### src/rtl/cpu_run_ctrl.sv
// cpu_run_ctrl: run controller for the 5-stage pipeline CPU.
// It holds the core in reset, latches the forwarding mode for the run,
// counts cycles, retired instructions and bubbles, and ends the run on
// the instruction target, on a halt request or on a cycle timeout.
//
// state    | meaning
// ---------+------------------------------------------------------------
// IDLE     | after reset; core held in reset, waiting for start
// RST_HOLD | core_reset held for RST_CYCLES cycles before the run begins
// RUN      | core running; counting; watching target, halt and limit
// DRAIN    | PIPE_DEPTH cycles for in-flight instructions to retire
// DONE     | core held in reset; counters frozen; start begins a new run
module cpu_run_ctrl #(
  parameter int MAX_INSTR    = 1024,
  parameter int PIPE_DEPTH   = 5,
  parameter int RST_CYCLES   = 2,
  parameter int CYC_MARGIN   = 64,
  parameter int CNT_W        = 32,
  parameter bit FORW_DEFAULT = 1'b0
) (
  input  logic             clk,
  input  logic             reset,
  input  logic             start,
  input  logic             forw_mode_in,
  input  logic             retire_valid,
  input  logic             halt_req,
  output logic             core_reset,
  output logic             isForw_ON,
  output logic             running,
  output logic             done,
  output logic             timeout,
  output logic [CNT_W-1:0] cycle_count,
  output logic [CNT_W-1:0] retire_count,
  output logic [CNT_W-1:0] bubble_count
);

  typedef enum logic [2:0] {
    S_IDLE     = 3'd0,
    S_RST_HOLD = 3'd1,
    S_RUN      = 3'd2,
    S_DRAIN    = 3'd3,
    S_DONE     = 3'd4
  } state_t;

  localparam int HOLD_W  = (RST_CYCLES > 1) ? $clog2(RST_CYCLES) : 1;
  localparam int DRAIN_W = (PIPE_DEPTH > 1) ? $clog2(PIPE_DEPTH) : 1;
  localparam logic [HOLD_W-1:0]  HOLD_INIT  = HOLD_W'(RST_CYCLES - 1);
  localparam logic [DRAIN_W-1:0] DRAIN_INIT = DRAIN_W'(PIPE_DEPTH - 1);
  localparam logic [CNT_W-1:0]   TARGET     = CNT_W'(MAX_INSTR);
  localparam logic [CNT_W-1:0]   LIMIT      = CNT_W'(MAX_INSTR + PIPE_DEPTH + CYC_MARGIN);

  state_t               state_q, state_d;
  logic [HOLD_W-1:0]    hold_cnt;
  logic [DRAIN_W-1:0]   drain_cnt;
  logic                 clear_run;
  logic                 count_en;
  logic                 timeout_set;
  logic [CNT_W-1:0]     cyc_nxt, ret_nxt, bub_nxt;

  function automatic logic [CNT_W-1:0] sat_inc(input logic [CNT_W-1:0] v);
    return (&v) ? v : v + 1'b1;
  endfunction

  // Candidate counter values for this cycle; the target and limit checks
  // look at these so that the current cycle's strobe is included.
  always_comb begin
    cyc_nxt = sat_inc(cycle_count);
    ret_nxt = retire_valid ? sat_inc(retire_count) : retire_count;
    bub_nxt = retire_valid ? bubble_count : sat_inc(bubble_count);
  end

  // State register.
  always_ff @(posedge clk or posedge reset) begin
    if (reset) state_q <= S_IDLE;
    else       state_q <= state_d;
  end

  // Next-state decode; completion (target/halt) takes priority over the limit.
  always_comb begin
    state_d     = state_q;
    clear_run   = 1'b0;
    count_en    = 1'b0;
    timeout_set = 1'b0;
    case (state_q)
      S_IDLE, S_DONE: begin
        if (start) begin
          state_d   = S_RST_HOLD;
          clear_run = 1'b1;
        end
      end
      S_RST_HOLD: begin
        if (hold_cnt == '0) state_d = S_RUN;
      end
      S_RUN: begin
        count_en = 1'b1;
        if ((ret_nxt >= TARGET) || halt_req) begin
          state_d = S_DRAIN;
        end else if (cyc_nxt >= LIMIT) begin
          state_d     = S_DONE;
          timeout_set = 1'b1;
        end
      end
      S_DRAIN: begin
        count_en = 1'b1;
        if (drain_cnt == '0) state_d = S_DONE;
      end
      default: state_d = S_IDLE;
    endcase
  end

  // Down-counting timers, reloaded whenever their state is not active.
  always_ff @(posedge clk or posedge reset) begin
    if (reset) begin
      hold_cnt  <= HOLD_INIT;
      drain_cnt <= DRAIN_INIT;
    end else begin
      hold_cnt  <= (state_q == S_RST_HOLD && hold_cnt != '0)  ? hold_cnt - 1'b1  : HOLD_INIT;
      drain_cnt <= (state_q == S_DRAIN    && drain_cnt != '0) ? drain_cnt - 1'b1 : DRAIN_INIT;
    end
  end

  // Registered outputs, decoded from the state being entered on this edge.
  always_ff @(posedge clk or posedge reset) begin
    if (reset) begin
      core_reset <= 1'b1;
      running    <= 1'b0;
      done       <= 1'b0;
    end else begin
      core_reset <= (state_d == S_IDLE) || (state_d == S_RST_HOLD) || (state_d == S_DONE);
      running    <= (state_d == S_RUN) || (state_d == S_DRAIN);
      done       <= (state_d == S_DONE);
    end
  end

  // Run statistics, forwarding mode and timeout flag.
  always_ff @(posedge clk or posedge reset) begin
    if (reset) begin
      isForw_ON    <= FORW_DEFAULT;
      timeout      <= 1'b0;
      cycle_count  <= '0;
      retire_count <= '0;
      bubble_count <= '0;
    end else if (clear_run) begin
      isForw_ON    <= forw_mode_in;
      timeout      <= 1'b0;
      cycle_count  <= '0;
      retire_count <= '0;
      bubble_count <= '0;
    end else if (count_en) begin
      cycle_count  <= cyc_nxt;
      retire_count <= ret_nxt;
      bubble_count <= bub_nxt;
      if (timeout_set) timeout <= 1'b1;
    end
  end

endmodule

### config.mk
export PLATFORM = asap7
export DESIGN_NAME = cpu_run_ctrl
export DESIGN_NICKNAME = d
export VERILOG_FILES = /design/src/rtl/cpu_run_ctrl.sv
export SDC_FILE = /design/constraint.sdc
export NUM_CORES = 1
export LEC_CHECK = 0
export BUFFER_PORTS_ARGS = -buffer_cell BUFx2_ASAP7_75t_R
export CORE_ASPECT_RATIO = 1.4
export CORE_UTILIZATION = 27
export CORNER = TC
export CTS_CLUSTER_DIAMETER = 15
export DETAILED_ROUTE_END_ITERATION = 10
export MAX_ROUTING_LAYER = M5
export PLACE_DENSITY = 0.58
export SLEW_MARGIN = 15
export SYNTH_ARGS = -nofsm -noshare
export SYNTH_HDL_FRONTEND = slang
export SYNTH_SLANG_ARGS = --single-unit
### constraint.sdc
# times in ps, capacitances in fF
create_clock -name clk -period 928 [get_ports clk]
set_input_delay 185.6 -clock clk [delete_from_list [all_inputs] [get_ports clk]]
set_output_delay 185.6 -clock clk [all_outputs]
set_load 1 [all_outputs]
==> impl_metrics.prom, run 1 <==
# TYPE chip_impl_metric gauge
chip_impl_info{name="status",value="complete, no violations"} 1
chip_impl_info{name="grt_setup_unrepaired",value="false"} 1
chip_impl_metric{name="cell_total_after_placement",unit=""} 1108
chip_impl_metric{name="cts_resized",unit=""} 0
chip_impl_metric{name="drc_violations",unit=""} 0
chip_impl_info{name="clock_tree.root_cell",value="BUFx8_ASAP7_75t_R"} 1
chip_impl_metric{name="slew_headroom",unit=""} 0.306
chip_impl_metric{name="synthToLayoutAreaGrowth",unit="%"} 17.3
chip_impl_metric{name="timing.critical_path.required",unit="ps"} 968
chip_impl_metric{name="gr-usage-all-layers",unit=""} 0.0885
chip_impl_metric{name="finalWeightedCongestion",unit=""} 0.620
chip_impl_metric{name="cts_buffers",unit=""} 9
chip_impl_metric{name="cts_hold_repair_buffers",unit=""} 0
chip_impl_metric{name="wirelength",unit="microns"} 2580
chip_impl_metric{name="boundaryPins",unit=""} 107
chip_impl_metric{name="reg2regPathDepth",unit=""} 8
chip_impl_metric{name="detailedRoute.firstPassIterationCount",unit=""} 3
chip_impl_info{name="timing.rr.start",value="bubble_count[4]"} 1
chip_impl_info{name="largest_family_of_logic_cells_by_synthesized_area",value="simple AND/OR/NAND/NOR gates"} 1
chip_impl_info{name="worstSetupEndpointType",value="flop"} 1
chip_impl_metric{name="place.port_buffers",unit=""} 106
chip_impl_metric{name="maxCapViolCount",unit=""} 0
chip_impl_info{name="critical_path.reg2reg.endpoint",value="bubble_count[1]"} 1
chip_impl_metric{name="cp.buffers_inverters",unit=""} 0
chip_impl_metric{name="finalSetupViolations",unit=""} 0
chip_impl_metric{name="final_instance_count_without_filler_cells",unit=""} 1124
chip_impl_metric{name="r2r_slack",unit="ps"} 317
chip_impl_metric{name="detailedPlace.worstSlack",unit="ps"} 316
chip_impl_metric{name="cts_post_setup_buffers_inserted",unit=""} 0
chip_impl_info{name="cp_slowest_cell",value="OAI21x1_ASAP7_75t_R"} 1
chip_impl_metric{name="tritoncts_num_sinks",unit=""} 106
chip_impl_metric{name="die_w",unit="microns"} 18.3
chip_impl_metric{name="floorplan.core_area",unit="sq um"} 369
chip_impl_metric{name="grt_pass1_vias",unit=""} 7275
chip_impl_metric{name="placementRows",unit=""} 84
chip_impl_info{name="worstHoldPathType",value="reg2reg"} 1
chip_impl_metric{name="finish.utilization",unit=""} 0.320
chip_impl_metric{name="syn-cell-area",unit="sq um"} 101
chip_impl_metric{name="min_period_over_period",unit=""} 0.659
chip_impl_info{name="cp-start-kind",value="flop"} 1
chip_impl_metric{name="synth_compound_area_frac",unit=""} 0.223
chip_impl_metric{name="initial_utilization",unit=""} 0.273
chip_impl_metric{name="ir_worst_vdd",unit="uV"} 1900
chip_impl_metric{name="die_area",unit="sq um"} 455
chip_impl_metric{name="worst_slack",unit="ps"} 317
chip_impl_metric{name="critical_path_depth",unit=""} 8
chip_impl_metric{name="htreeDepth",unit=""} 3
chip_impl_metric{name="place.detailed.hpwl",unit="microns"} 1860
chip_impl_metric{name="initialDrtViolationCount",unit=""} 128
chip_impl_metric{name="clock_latency",unit="ps"} 59
chip_impl_metric{name="finalHoldViolCount",unit=""} 0
chip_impl_info{name="gate_family_responsible_for_the_most_delay_along_the_worst_path",value="simple AND/OR/NAND/NOR gates"} 1
chip_impl_info{name="criticalPathCategory",value="reg2reg"} 1
chip_impl_metric{name="die_height",unit="microns"} 24.8
chip_impl_metric{name="synth_adder_area_share",unit=""} 0
chip_impl_metric{name="finish.net_count",unit=""} 957
chip_impl_metric{name="setup-tns-final",unit="ps"} 0
chip_impl_metric{name="synth_cell_types",unit=""} 34
chip_impl_info{name="cts_tree",value="built"} 1
chip_impl_metric{name="cts.clk_slew.worst_paths",unit="ps"} 22
chip_impl_metric{name="setup_skew_after_layout",unit="ps"} 4.42
chip_impl_metric{name="critPathArrivalTime",unit="ps"} 652
chip_impl_metric{name="synth_warnings",unit=""} 1
chip_impl_metric{name="cellPowerDensity",unit="nW/um^2"} 3950
chip_impl_metric{name="power_leakage",unit="nW"} 91.0
chip_impl_metric{name="grt_first_pass_wirelength",unit="microns"} 3930
chip_impl_metric{name="post_synth_and_or_nand_nor_area_fraction",unit=""} 0.253
chip_impl_metric{name="synth_seq_area_share",unit=""} 0.400
chip_impl_metric{name="clk_path_buf_depth",unit=""} 2
chip_impl_metric{name="critical_path.max_stage_delay",unit="ps"} 108
chip_impl_info{name="min_from",value="timeout"} 1
chip_impl_info{name="setup.worst_path.start",value="bubble_count[4]"} 1
chip_impl_metric{name="synthXorXnorAreaFrac",unit=""} 0.0463
chip_impl_metric{name="crit_fanout",unit=""} 25
chip_impl_metric{name="layout_min_cycle_time",unit="ps"} 611
chip_impl_metric{name="synth.ff_latch_count",unit=""} 106
chip_impl_metric{name="postSynthCellCount",unit=""} 764
chip_impl_metric{name="grt_remaining_overflow",unit=""} 0
chip_impl_metric{name="antennaDiodeCount",unit=""} 0
chip_impl_metric{name="highest_clock_rate",unit="MHz"} 1640
chip_impl_metric{name="mean_routed_wirelength_per_cell",unit="microns"} 2.29
chip_impl_metric{name="routed-via-count",unit=""} 7882
chip_impl_info{name="crit_path_end",value="bubble_count[1]"} 1
chip_impl_info{name="path_cells",value="OR5x1 > OR4x1 > OR5x1 > OR4x1 > OAI21x1 > AND2x2 > OR2x2 > AO21x1"} 1
chip_impl_metric{name="grt_start_max_net_pins",unit=""} 55
chip_impl_metric{name="detail-route-antenna-nets",unit=""} 0
chip_impl_metric{name="finalMaxSlewViolations",unit=""} 0
chip_impl_metric{name="synthesis.area_per_instance",unit="sq um"} 0.132
chip_impl_metric{name="tightest_slew",unit="ps"} 222
chip_impl_metric{name="drive_gt1_frac",unit=""} 0.266
chip_impl_metric{name="via_per_inst",unit=""} 7.01
chip_impl_metric{name="totalPowerFinal",unit="mW"} 0.466
==> cell usage after synthesis <==
library cell             number  area (sq um)
BUFx4f_ASAP7_75t_R            1         0.117
BUFx2_ASAP7_75t_R            36          2.62
INVx1_ASAP7_75t_R           110          4.81
AND2x4_ASAP7_75t_R            1         0.146
BUFx3_ASAP7_75t_R             2         0.175
OR4x1_ASAP7_75t_R            41          4.18
AOI211x1_ASAP7_75t_R          1         0.175
NOR3x1_ASAP7_75t_R            5         0.802
OA31x2_ASAP7_75t_R            1         0.219
AOI21x1_ASAP7_75t_R          11          1.28
OAI21x1_ASAP7_75t_R          56          6.53
AND5x1_ASAP7_75t_R            3         0.350
OR2x2_ASAP7_75t_R            26          2.27
NAND3x1_ASAP7_75t_R           1         0.160
TIEHIx1_ASAP7_75t_R           1        0.0437
XNOR2x2_ASAP7_75t_R          29          4.65
AO22x1_ASAP7_75t_R            2         0.262
OR5x1_ASAP7_75t_R            14          1.63
NAND2x1_ASAP7_75t_R          23          2.01
OAI22x1_ASAP7_75t_R           6         0.875
NOR2x1_ASAP7_75t_R           29          2.54
AO31x2_ASAP7_75t_R            2         0.467
DFFASRHQNx1_ASAP7_75t_R     106          40.2
OA21x2_ASAP7_75t_R           37          3.78
AND4x1_ASAP7_75t_R           18          1.84
AND3x1_ASAP7_75t_R           31          2.71
AND2x2_ASAP7_75t_R           20          1.75
OR3x2_ASAP7_75t_R             1         0.102
AO21x1_ASAP7_75t_R           70          6.12
OA211x2_ASAP7_75t_R           9          1.05
OR3x1_ASAP7_75t_R            57          4.99
AO221x1_ASAP7_75t_R           1         0.146
AO32x1_ASAP7_75t_R           12          1.40
OA33x2_ASAP7_75t_R            1         0.146
==> cells in the final DEF, fill, tap and decap left out, types with 2 or more instances in the layout <==
master,count
AO32x1_ASAP7_75t_R,12
NAND2x1_ASAP7_75t_R,23
AND3x1_ASAP7_75t_R,31
AO21x1_ASAP7_75t_R,70
BUFx3_ASAP7_75t_R,4
XNOR2x2_ASAP7_75t_R,29
BUFx2_ASAP7_75t_R,106
OR3x1_ASAP7_75t_R,57
AOI21x1_ASAP7_75t_R,11
AND4x1_ASAP7_75t_R,18
OR5x1_ASAP7_75t_R,14
OR2x2_ASAP7_75t_R,26
NOR3x1_ASAP7_75t_R,5
INVx3_ASAP7_75t_R,2
AND2x2_ASAP7_75t_R,20
OA211x2_ASAP7_75t_R,9
TIEHIx1_ASAP7_75t_R,106
AND5x1_ASAP7_75t_R,3
INVx1_ASAP7_75t_R,109
AO31x2_ASAP7_75t_R,2
INVx6_ASAP7_75t_R,2
OA21x2_ASAP7_75t_R,37
BUFx8_ASAP7_75t_R,9
NOR2x1_ASAP7_75t_R,29
DFFASRHQNx1_ASAP7_75t_R,106
OR4x1_ASAP7_75t_R,41
AO22x1_ASAP7_75t_R,2
OAI22x1_ASAP7_75t_R,6
OAI21x1_ASAP7_75t_R,56
==> final cells by class <==
type                            count  area, sq um
Clock buffer                        9         1.57
Tie cell                          106         4.64
Sequential cell                   106         40.2
Inverter                          110         4.84
Multi-Input combinational cell    508         52.6
Clock inverter                      7         1.17
Fill cell                        1853          251
Tap cell                          168         4.90
Timing Repair Buffer              110         8.08
==> worst min path at each step <==
stage | endpoint | cells past startpoint
floorplan | timeout | 1
global placement | timeout | 1
detailed placement | timeout | 1
CTS | timeout | 1
global route | timeout | 1
finish | timeout | 1
==> registers in the layout, indices dropped and copies added, names as in the netlist <==
register      count
timeout           1
core_reset        1
hold_cnt          1
drain_cnt         3
state_q           2
isForw_ON         1
bubble_count     32
retire_count     32
done              1
cycle_count      32
==> per-layer routing <==
metal	GRT usage	up-vias	routed length [microns]	part of all wire
M2	0.148	4517	1010	0.39
M6	-	0	0	0
M5	0.0216	0	71	0.028
M4	0.0141	58	154	0.060
M1	-	2936	-	-
M3	0.145	371	1340	0.52
M7	-	-	0	0
==> power by group <==
part | internal [mW] | switching, mW
clock | 0.0382 | 0.0550
combinational | 0.0915 | 0.117
sequential | 0.126 | 0.0386
==> worst register-to-register path, stage by stage (launching register included) <==
cell	delay [ps]
DFFASRHQNx1_ASAP7_75t_R	75
OR5x1_ASAP7_75t_R	67
OR4x1_ASAP7_75t_R	61
OR5x1_ASAP7_75t_R	78
OR4x1_ASAP7_75t_R	62
OAI21x1_ASAP7_75t_R	109
AND2x2_ASAP7_75t_R	83
OR2x2_ASAP7_75t_R	41
AO21x1_ASAP7_75t_R	19
==> logic make-up (layout without fill, tap and decap cells) <==
group / count (synthesis) / count (layout)
buf+inv: 149 / 236
compound gates: 209 / 209
other cells: 1 / 106
xor+xnor: 29 / 29
simple gates: 270 / 270
flops: 106 / 106
==> per-stage QoR <==
stage | hold WS (ps) | instance area [sq um]
floorplan | 55.3 | 105
global placement | 57.7 | 115
detailed placement | 57.9 | 115
CTS | 57.4 | 118
global route | 59.0 | 118
finish | 56.7 | 118
Power figures use the tool's default switching activity.
==> inputs of run 2 (changes only) <==
--- a/config.mk
+++ b/config.mk
@@ -12,7 +12,7 @@
 export CTS_CLUSTER_DIAMETER = 15
 export DETAILED_ROUTE_END_ITERATION = 10
 export MAX_ROUTING_LAYER = M5
-export PLACE_DENSITY = 0.58
+export PLACE_DENSITY = 0.59
 export SLEW_MARGIN = 15
 export SYNTH_ARGS = -nofsm -noshare
 export SYNTH_HDL_FRONTEND = slang
==> constraint.sdc (replaced) <==
# times in ps, capacitances in fF
create_clock -name clk -period 510 [get_ports clk]
set_input_delay 102 -clock clk [delete_from_list [all_inputs] [get_ports clk]]
set_output_delay 102 -clock clk [all_outputs]
set_load 1 [all_outputs]
==> run 2 against run 1 <==
Compared with the run above: setup slack got worse by 300 ps; final area increased by 1.9%; total power increased by 86%; clock-buffer cell count up 2; sequential power up 77%; clock power is 90% higher; sequential share of layout area decreased by 0.62 points; hold slack better by 1.6 ps; fmax increased by 24%; global-route usage is 0.22 points higher; largest power group unchanged.
==> impl_metrics.prom, run 2 (same netlist as run 1, synthesis figures left out) <==
# TYPE chip_impl_metric gauge
chip_impl_metric{name="detailedRoute.firstPassIterationCount",unit=""} 4
chip_impl_metric{name="crit_fanout",unit=""} 23
chip_impl_metric{name="wl_m3",unit="microns"} 1360
chip_impl_metric{name="die_height",unit="microns"} 24.8
chip_impl_metric{name="finalSetupViolations",unit=""} 0
chip_impl_metric{name="total_switching_power",unit="mW"} 0.380
chip_impl_metric{name="power.share.sequential",unit=""} 0.336
chip_impl_info{name="largestRegisters",value="bubble_count x32, cycle_count x32, retire_count x32"} 1
chip_impl_metric{name="m4RoutedLength",unit="microns"} 162
chip_impl_metric{name="place.port_buffers",unit=""} 106
chip_impl_info{name="most_common_cell_after_layout_fill_and_taps_aside",value="INVx1_ASAP7_75t_R"} 1
chip_impl_metric{name="antennaDiodeCount",unit=""} 0
chip_impl_metric{name="maxCapViolCount",unit=""} 0
chip_impl_metric{name="finish.net_count",unit=""} 981
chip_impl_info{name="cts_tree",value="built"} 1
chip_impl_metric{name="detail-route-antenna-nets",unit=""} 0
chip_impl_metric{name="wirelength",unit="microns"} 2610
chip_impl_info{name="criticalPathCategory",value="reg2reg"} 1
chip_impl_metric{name="power_leakage",unit="nW"} 95.8
chip_impl_metric{name="ir_worst_vdd",unit="uV"} 3110
chip_impl_metric{name="switching_share",unit=""} 0.438
chip_impl_metric{name="setup_skew_after_layout",unit="ps"} 4.51
chip_impl_metric{name="gr-usage-all-layers",unit=""} 0.0906
chip_impl_metric{name="layout_min_cycle_time",unit="ps"} 494
chip_impl_metric{name="finalMaxSlewViolations",unit=""} 0
chip_impl_metric{name="m2Wirelength",unit="microns"} 1010
chip_impl_metric{name="grt_remaining_overflow",unit=""} 0
chip_impl_metric{name="htreeDepth",unit=""} 3
chip_impl_metric{name="combinationalPowerShare",unit=""} 0.460
chip_impl_metric{name="slew_headroom",unit=""} 0.369
chip_impl_metric{name="synthToLayoutAreaGrowth",unit="%"} 19.5
chip_impl_metric{name="finish.utilization",unit=""} 0.326
chip_impl_metric{name="finalHoldViolCount",unit=""} 0
chip_impl_metric{name="drc_violations",unit=""} 0
chip_impl_metric{name="grt_start_max_net_pins",unit=""} 58
chip_impl_info{name="status",value="complete, no violations"} 1
chip_impl_metric{name="cts.clk_slew.worst_paths",unit="ps"} 21
chip_impl_metric{name="min_period_over_period",unit=""} 0.968
chip_impl_metric{name="initialDrtViolationCount",unit=""} 198
chip_impl_metric{name="hold_path_depth",unit=""} 1
chip_impl_metric{name="via_per_inst",unit=""} 6.99
chip_impl_metric{name="internal_power",unit="mW"} 0.488
chip_impl_metric{name="cellPowerDensity",unit="nW/um^2"} 7220
chip_impl_metric{name="boundaryPins",unit=""} 107
chip_impl_metric{name="cts_buffers",unit=""} 9
chip_impl_metric{name="tightest_slew",unit="ps"} 202
chip_impl_info{name="grt_setup_unrepaired",value="false"} 1
chip_impl_metric{name="clock_latency",unit="ps"} 59
chip_impl_metric{name="timing.critical_path.required",unit="ps"} 563
chip_impl_metric{name="finalWeightedCongestion",unit=""} 0.624
chip_impl_metric{name="routed-via-count",unit=""} 8022
chip_impl_metric{name="floorplan.core_area",unit="sq um"} 369
chip_impl_info{name="worstSetupEndpointType",value="flop"} 1
chip_impl_metric{name="place.detailed.hpwl",unit="microns"} 1940
chip_impl_metric{name="tritoncts_num_sinks",unit=""} 106
chip_impl_metric{name="placementRows",unit=""} 84
chip_impl_info{name="clock_tree.root_cell",value="BUFx8_ASAP7_75t_R"} 1
chip_impl_metric{name="critPathArrivalTime",unit="ps"} 546
chip_impl_metric{name="setup-tns-final",unit="ps"} 0
chip_impl_metric{name="highest_clock_rate",unit="MHz"} 2030
chip_impl_metric{name="reg2regPathDepth",unit=""} 9
chip_impl_metric{name="pwr-share-clk",unit=""} 0.204
chip_impl_metric{name="die_w",unit="microns"} 18.3
chip_impl_metric{name="mean_routed_wirelength_per_cell",unit="microns"} 2.28
chip_impl_info{name="worstHoldPathType",value="reg2reg"} 1
chip_impl_info{name="layout_common_cells",value="INVx1_ASAP7_75t_R, DFFASRHQNx1_ASAP7_75t_R, TIEHIx1_ASAP7_75t_R, BUFx2_ASAP7_75t_R, AO21x1_ASAP7_75t_R"} 1
chip_impl_metric{name="grt_first_pass_wirelength",unit="microns"} 4000
chip_impl_metric{name="initial_utilization",unit=""} 0.273
chip_impl_metric{name="drive_gt1_frac",unit=""} 0.284
chip_impl_info{name="cp-start-kind",value="flop"} 1
chip_impl_metric{name="grt_pass1_vias",unit=""} 7452
chip_impl_metric{name="clk_path_buf_depth",unit=""} 2
chip_impl_metric{name="die_area",unit="sq um"} 455
-- run 2: cell types whose count changed in the layout (fill, tap and decap cells not counted) --
cell and delta:
BUFx4f_ASAP7_75t_R +1, BUFx3_ASAP7_75t_R +22, BUFx8_ASAP7_75t_R +1, INVx3_ASAP7_75t_R -1, AND2x2_ASAP7_75t_R -1, AND2x4_ASAP7_75t_R +1
CKINVDCx6p67_ASAP7_75t_R -1, BUFx6f_ASAP7_75t_R +1, BUFx10_ASAP7_75t_R +1
-- run 2: timing repair --
item	in CTS	in global routing
endpoints found under the setup margin	0	2
gates resized for setup	0	2
hold buffers	0	0
setup buffers	0	0
hold endpoints to repair	0	0
-- run 2: critical path, cell delays in order, from the launching register on --
cell and delay (ps):
DFFASRHQNx1_ASAP7_75t_R 73, OR5x1_ASAP7_75t_R 65, OR4x1_ASAP7_75t_R 60, OR5x1_ASAP7_75t_R 76, OR4x1_ASAP7_75t_R 61, OAI21x1_ASAP7_75t_R 31
BUFx4f_ASAP7_75t_R 44, OR3x1_ASAP7_75t_R 31, NAND2x1_ASAP7_75t_R 9, OA211x2_ASAP7_75t_R 35
-- run 2: final timing paths --
path | to | start | slack, ps
setup / recovery | bubble_count[29] | bubble_count[2] | 16
hold / removal | timeout | timeout | 58
setup reg to reg | bubble_count[29] | bubble_count[2] | 16
hold reg to reg | timeout | timeout | 58
max in group asynchronous | retire_count[6] | reset | 314
min in group asynchronous | cycle_count[6] | reset | 74
-- run 2: layout make-up --
class / count / area (sq um)
inverters: 110 / 4.84
multi-input cells: 508 / 52.6
clock inverters: 5 / 0.744
tie cells: 106 / 4.64
clock buffers: 11 / 1.95
repair buffers: 134 / 10.3
flip-flops and latches: 106 / 40.2
fillers: 1842 / 248
well taps: 168 / 4.90
-- run 2: stage by stage --
step	area (sq um)	hold slack, ps	setup WS (ps)	total power [mW]	instances
floorplan	105	55.3	0.519	0.604	869
global placement	117	57.5	20.0	0.697	1132
detailed placement	117	59.4	14.2	0.699	1132
CTS	120	59.0	10.6	0.876	1148
global route	120	60.2	3.30	0.910	1148
finish	120	58.2	16.3	0.868	1148
-- run 2: power by group through the flow --
stage          logic (mW)  registers, mW  clock network (mW)
2_1_floorplan       0.320          0.284                   0
3_3_place_gp        0.400          0.297                   0
3_5_place_dp        0.402          0.297                   0
4_1_cts             0.403          0.292               0.181
5_1_grt             0.424          0.297               0.189
6_report            0.400          0.292               0.177
-- run 2: routing by layer --
layer / up-vias / part of all wire / GRT usage
M1: 2984 / - / -
M2: 4581 / 0.38 / 0.150
M3: 386 / 0.52 / 0.149
M4: 71 / 0.062 / 0.0149
M5: 0 / 0.032 / 0.0244
M6: 0 / 0 / -
M7: - / 0 / -
==> inputs of run 3 (changes only) <==
--- a/config.mk
+++ b/config.mk
@@ -5,6 +5,7 @@
 export SDC_FILE = /design/constraint.sdc
 export NUM_CORES = 1
 export LEC_CHECK = 0
+export ABC_AREA = 1
 export BUFFER_PORTS_ARGS = -buffer_cell BUFx2_ASAP7_75t_R
 export CORE_ASPECT_RATIO = 1.4
 export CORE_UTILIZATION = 27
==> run 3 against run 2 <==
Compared with the run above: clock skew rose by 0.57 ps; clock-buffer cell count fell by 1; setup slack improved by 39 ps; critical endpoint is now state_q[1]; largest cell class unchanged.
==> impl_metrics.prom, run 3 <==
# TYPE chip_impl_metric gauge
chip_impl_info{name="netlist_top_cells_area",value="DFFASRHQNx1_ASAP7_75t_R, NOR2x1_ASAP7_75t_R, NAND2x1_ASAP7_75t_R, XOR2x2_ASAP7_75t_R, INVx1_ASAP7_75t_R"} 1
chip_impl_metric{name="finalHoldViolCount",unit=""} 0
chip_impl_metric{name="grt_start_max_net_pins",unit=""} 63
chip_impl_metric{name="drive_gt1_frac",unit=""} 0.226
chip_impl_metric{name="async_reset_ff_frac",unit=""} 1.00
chip_impl_metric{name="via_per_inst",unit=""} 6.58
chip_impl_metric{name="die_area",unit="sq um"} 535
chip_impl_metric{name="critPathArrivalTime",unit="ps"} 495
chip_impl_metric{name="mean_routed_wirelength_per_cell",unit="microns"} 2.27
chip_impl_metric{name="layout_min_cycle_time",unit="ps"} 454
chip_impl_metric{name="reg2regPathDepth",unit=""} 15
chip_impl_info{name="timing.rr.start",value="retire_count[14]"} 1
chip_impl_metric{name="setup_skew_after_layout",unit="ps"} 5.09
chip_impl_metric{name="cts.clk_slew.worst_paths",unit="ps"} 23
chip_impl_info{name="status",value="complete, no violations"} 1
chip_impl_metric{name="floorplan.core_area",unit="sq um"} 441
chip_impl_metric{name="initial_utilization",unit=""} 0.272
chip_impl_info{name="criticalPathCategory",value="reg2reg"} 1
chip_impl_metric{name="antennaDiodeCount",unit=""} 0
chip_impl_metric{name="grt_pass1_vias",unit=""} 8277
chip_impl_info{name="clock_tree.root_cell",value="BUFx8_ASAP7_75t_R"} 1
chip_impl_metric{name="total_switching_power",unit="mW"} 0.564
chip_impl_metric{name="highest_clock_rate",unit="MHz"} 2200
chip_impl_metric{name="die_w",unit="microns"} 19.8
chip_impl_metric{name="worst_slack",unit="ps"} 55.8
chip_impl_metric{name="timing.critical_path.required",unit="ps"} 551
chip_impl_info{name="synth_top_area_cell",value="DFFASRHQNx1_ASAP7_75t_R"} 1
chip_impl_metric{name="power_leakage",unit="nW"} 105
chip_impl_metric{name="slew_headroom",unit=""} 0.267
chip_impl_metric{name="cell_total_after_placement",unit=""} 1315
chip_impl_metric{name="grt_first_pass_wirelength",unit="microns"} 4580
chip_impl_metric{name="htreeDepth",unit=""} 3
chip_impl_metric{name="cts_hold_repair_buffers",unit=""} 0
chip_impl_metric{name="place.port_buffers",unit=""} 106
chip_impl_metric{name="synthesis.area_per_instance",unit="sq um"} 0.129
chip_impl_metric{name="routed-via-count",unit=""} 8755
chip_impl_metric{name="finalWeightedCongestion",unit=""} 0.591
chip_impl_metric{name="synthToLayoutAreaGrowth",unit="%"} 15.7
chip_impl_info{name="synthFlopType",value="DFFASRHQNx1_ASAP7_75t_R"} 1
chip_impl_info{name="largest_family_of_logic_cells_by_synthesized_area",value="simple AND/OR/NAND/NOR gates"} 1
chip_impl_metric{name="grt_remaining_overflow",unit=""} 0
chip_impl_metric{name="synth.ff_latch_count",unit=""} 106
chip_impl_metric{name="ir_worst_vdd",unit="uV"} 2600
chip_impl_info{name="largestRegisters",value="bubble_count x32, cycle_count x32, retire_count x32"} 1
chip_impl_metric{name="post_synth_and_or_nand_nor_area_fraction",unit=""} 0.343
chip_impl_metric{name="combinationalPowerShare",unit=""} 0.543
chip_impl_metric{name="min_period_over_period",unit=""} 0.891
chip_impl_metric{name="crit_fanout",unit=""} 11
chip_impl_metric{name="totalPowerFinal",unit="mW"} 1.16
chip_impl_metric{name="fillerInstances",unit=""} 2092
chip_impl_metric{name="synth_compound_area_frac",unit=""} 0.171
chip_impl_info{name="worstHoldPathType",value="reg2reg"} 1
chip_impl_metric{name="syn-cell-area",unit="sq um"} 120
chip_impl_info{name="worstSetupEndpointType",value="flop"} 1
chip_impl_metric{name="clock_latency",unit="ps"} 60
chip_impl_metric{name="final_instance_count_without_filler_cells",unit=""} 1330
chip_impl_metric{name="synth_top_area_frac",unit=""} 0.334
chip_impl_metric{name="synth_adder_area_share",unit=""} 0
chip_impl_info{name="grt_setup_unrepaired",value="false"} 1
chip_impl_metric{name="synthXorXnorAreaFrac",unit=""} 0.0681
chip_impl_info{name="setup.worst_path.start",value="retire_count[14]"} 1
chip_impl_metric{name="tightest_slew",unit="ps"} 235
chip_impl_metric{name="finalMaxSlewViolations",unit=""} 0
chip_impl_metric{name="die_height",unit="microns"} 27.0
chip_impl_metric{name="internal_power",unit="mW"} 0.598
chip_impl_metric{name="boundaryPins",unit=""} 107
chip_impl_metric{name="cts_resized",unit=""} 0
chip_impl_metric{name="wirelength",unit="microns"} 3020
chip_impl_info{name="cts_tree",value="built"} 1
chip_impl_metric{name="place.detailed.hpwl",unit="microns"} 2380
chip_impl_metric{name="cts_post_setup_buffers_inserted",unit=""} 0
chip_impl_metric{name="synth_seq_area_share",unit=""} 0.334
chip_impl_metric{name="clk_path_buf_depth",unit=""} 2
chip_impl_metric{name="cellPowerDensity",unit="nW/um^2"} 8360
chip_impl_info{name="synth_commonest_cells",value="INVx1_ASAP7_75t_R, NOR2x1_ASAP7_75t_R, NAND2x1_ASAP7_75t_R, DFFASRHQNx1_ASAP7_75t_R, XOR2x2_ASAP7_75t_R"} 1
chip_impl_metric{name="pwr-share-clk",unit=""} 0.139
chip_impl_metric{name="cts_buffers",unit=""} 9
chip_impl_metric{name="r2r_slack",unit="ps"} 56
chip_impl_info{name="critical_path.reg2reg.endpoint",value="state_q[1]"} 1
chip_impl_metric{name="synth_warnings",unit=""} 1
chip_impl_info{name="crit_path_end",value="state_q[1]"} 1
chip_impl_metric{name="power.share.sequential",unit=""} 0.318
chip_impl_metric{name="synth_cell_types",unit=""} 37
chip_impl_info{name="post-synth-top-count-cell",value="INVx1_ASAP7_75t_R"} 1
chip_impl_metric{name="maxCapViolCount",unit=""} 0
chip_impl_info{name="layout_common_cells",value="INVx1_ASAP7_75t_R, NOR2x1_ASAP7_75t_R, NAND2x1_ASAP7_75t_R, BUFx2_ASAP7_75t_R"} 1
chip_impl_metric{name="detailedPlace.worstSlack",unit="ps"} 54.9
chip_impl_metric{name="placementRows",unit=""} 92
chip_impl_info{name="cp-start-kind",value="flop"} 1
chip_impl_metric{name="finish.net_count",unit=""} 1148
chip_impl_metric{name="switching_share",unit=""} 0.485
chip_impl_metric{name="initialDrtViolationCount",unit=""} 148
chip_impl_metric{name="drc_violations",unit=""} 0
chip_impl_info{name="most_common_cell_after_layout_fill_and_taps_aside",value="INVx1_ASAP7_75t_R"} 1
chip_impl_metric{name="postSynthCellCount",unit=""} 934
chip_impl_metric{name="finalSetupViolations",unit=""} 0
chip_impl_metric{name="fin_hold_ws",unit="ps"} 55.3
chip_impl_metric{name="setup-tns-final",unit="ps"} 0
chip_impl_metric{name="tritoncts_num_sinks",unit=""} 106
chip_impl_metric{name="detail-route-antenna-nets",unit=""} 0
chip_impl_metric{name="detailedRoute.firstPassIterationCount",unit=""} 3
chip_impl_metric{name="gr-usage-all-layers",unit=""} 0.0898
## run 3: worst max-delay path, cell delays in order (launching register included)
cell,delay [ps]
DFFASRHQNx1_ASAP7_75t_R,80
NOR2x1_ASAP7_75t_R,35
NAND2x1_ASAP7_75t_R,31
NOR2x2_ASAP7_75t_R,19
NAND2x2_ASAP7_75t_R,22
INVx2_ASAP7_75t_R,14
AOI21x1_ASAP7_75t_R,46
BUFx3_ASAP7_75t_R,40
NAND3x1_ASAP7_75t_R,13
NAND2x1_ASAP7_75t_R,23
NOR3x1_ASAP7_75t_R,21
NAND2x1_ASAP7_75t_R,15
NOR2x1_ASAP7_75t_R,15
NAND3x1_ASAP7_75t_R,23
NAND2x1_ASAP7_75t_R,19
NAND2x1_ASAP7_75t_R,16
## run 3: per-layer routing
| layer | track usage | vias up | wire (microns) |
|---|---|---|---|
| M6 | - | 0 | 0 |
| M5 | 0.0183 | 0 | 84 |
| M1 | - | 3337 | - |
| M3 | 0.151 | 390 | 1620 |
| M7 | - | - | 0 |
| M4 | 0.0209 | 56 | 239 |
| M2 | 0.143 | 4972 | 1080 |
## run 3: how the worst min path moves through the flow
stage,startpoint,to,slack [ps],depth (start not counted)
2_1_floorplan,bubble_count[16],bubble_count[16],54,1
3_3_place_gp,bubble_count[16],bubble_count[16],56,1
3_5_place_dp,bubble_count[6],bubble_count[6],56,1
4_1_cts,bubble_count[6],bubble_count[6],56,1
5_1_grt,bubble_count[6],bubble_count[6],57,1
6_report,bubble_count[6],bubble_count[6],55,1
## run 3: cell type report
class | count | area (sq um) | share of cell area
clock buffers | 10 | 1.65 | 0.0118
clock inverters | 5 | 0.685 | 0.00493
inverters | 166 | 7.42 | 0.0534
multi-input cells | 632 | 69.9 | 0.503
flip-flops and latches | 106 | 40.2 | 0.289
well taps | 184 | 5.37 | 0.0386
tie cells | 106 | 4.64 | 0.0333
repair buffers | 121 | 9.21 | 0.0663
## run 3: cell families (layout without fill, tap and decap cells)
family	Yosys count	after routing
other cells	1	106
flops	106	106
buf+inv	195	302
xor+xnor	51	51
compound gates	172	172
simple gates	409	409
## run 3: per-stage QoR
step / util / instance area [sq um]
final: 0.315 / 139
after floorplan: - / 125
after CTS: 0.315 / 139
after global placement: 0.310 / 137
after global routing: 0.315 / 139
after detailed placement: 0.310 / 137
## run 3: power groups by stage
| stage | clock (mW) | sequential, mW | combinational (mW) |
|---|---|---|---|
| floorplan | 0 | 0.363 | 0.500 |
| global route | 0.172 | 0.377 | 0.664 |
| finish | 0.161 | 0.370 | 0.631 |
| CTS | 0.165 | 0.371 | 0.637 |
| global placement | 0 | 0.375 | 0.634 |
| detailed placement | 0 | 0.376 | 0.635 |
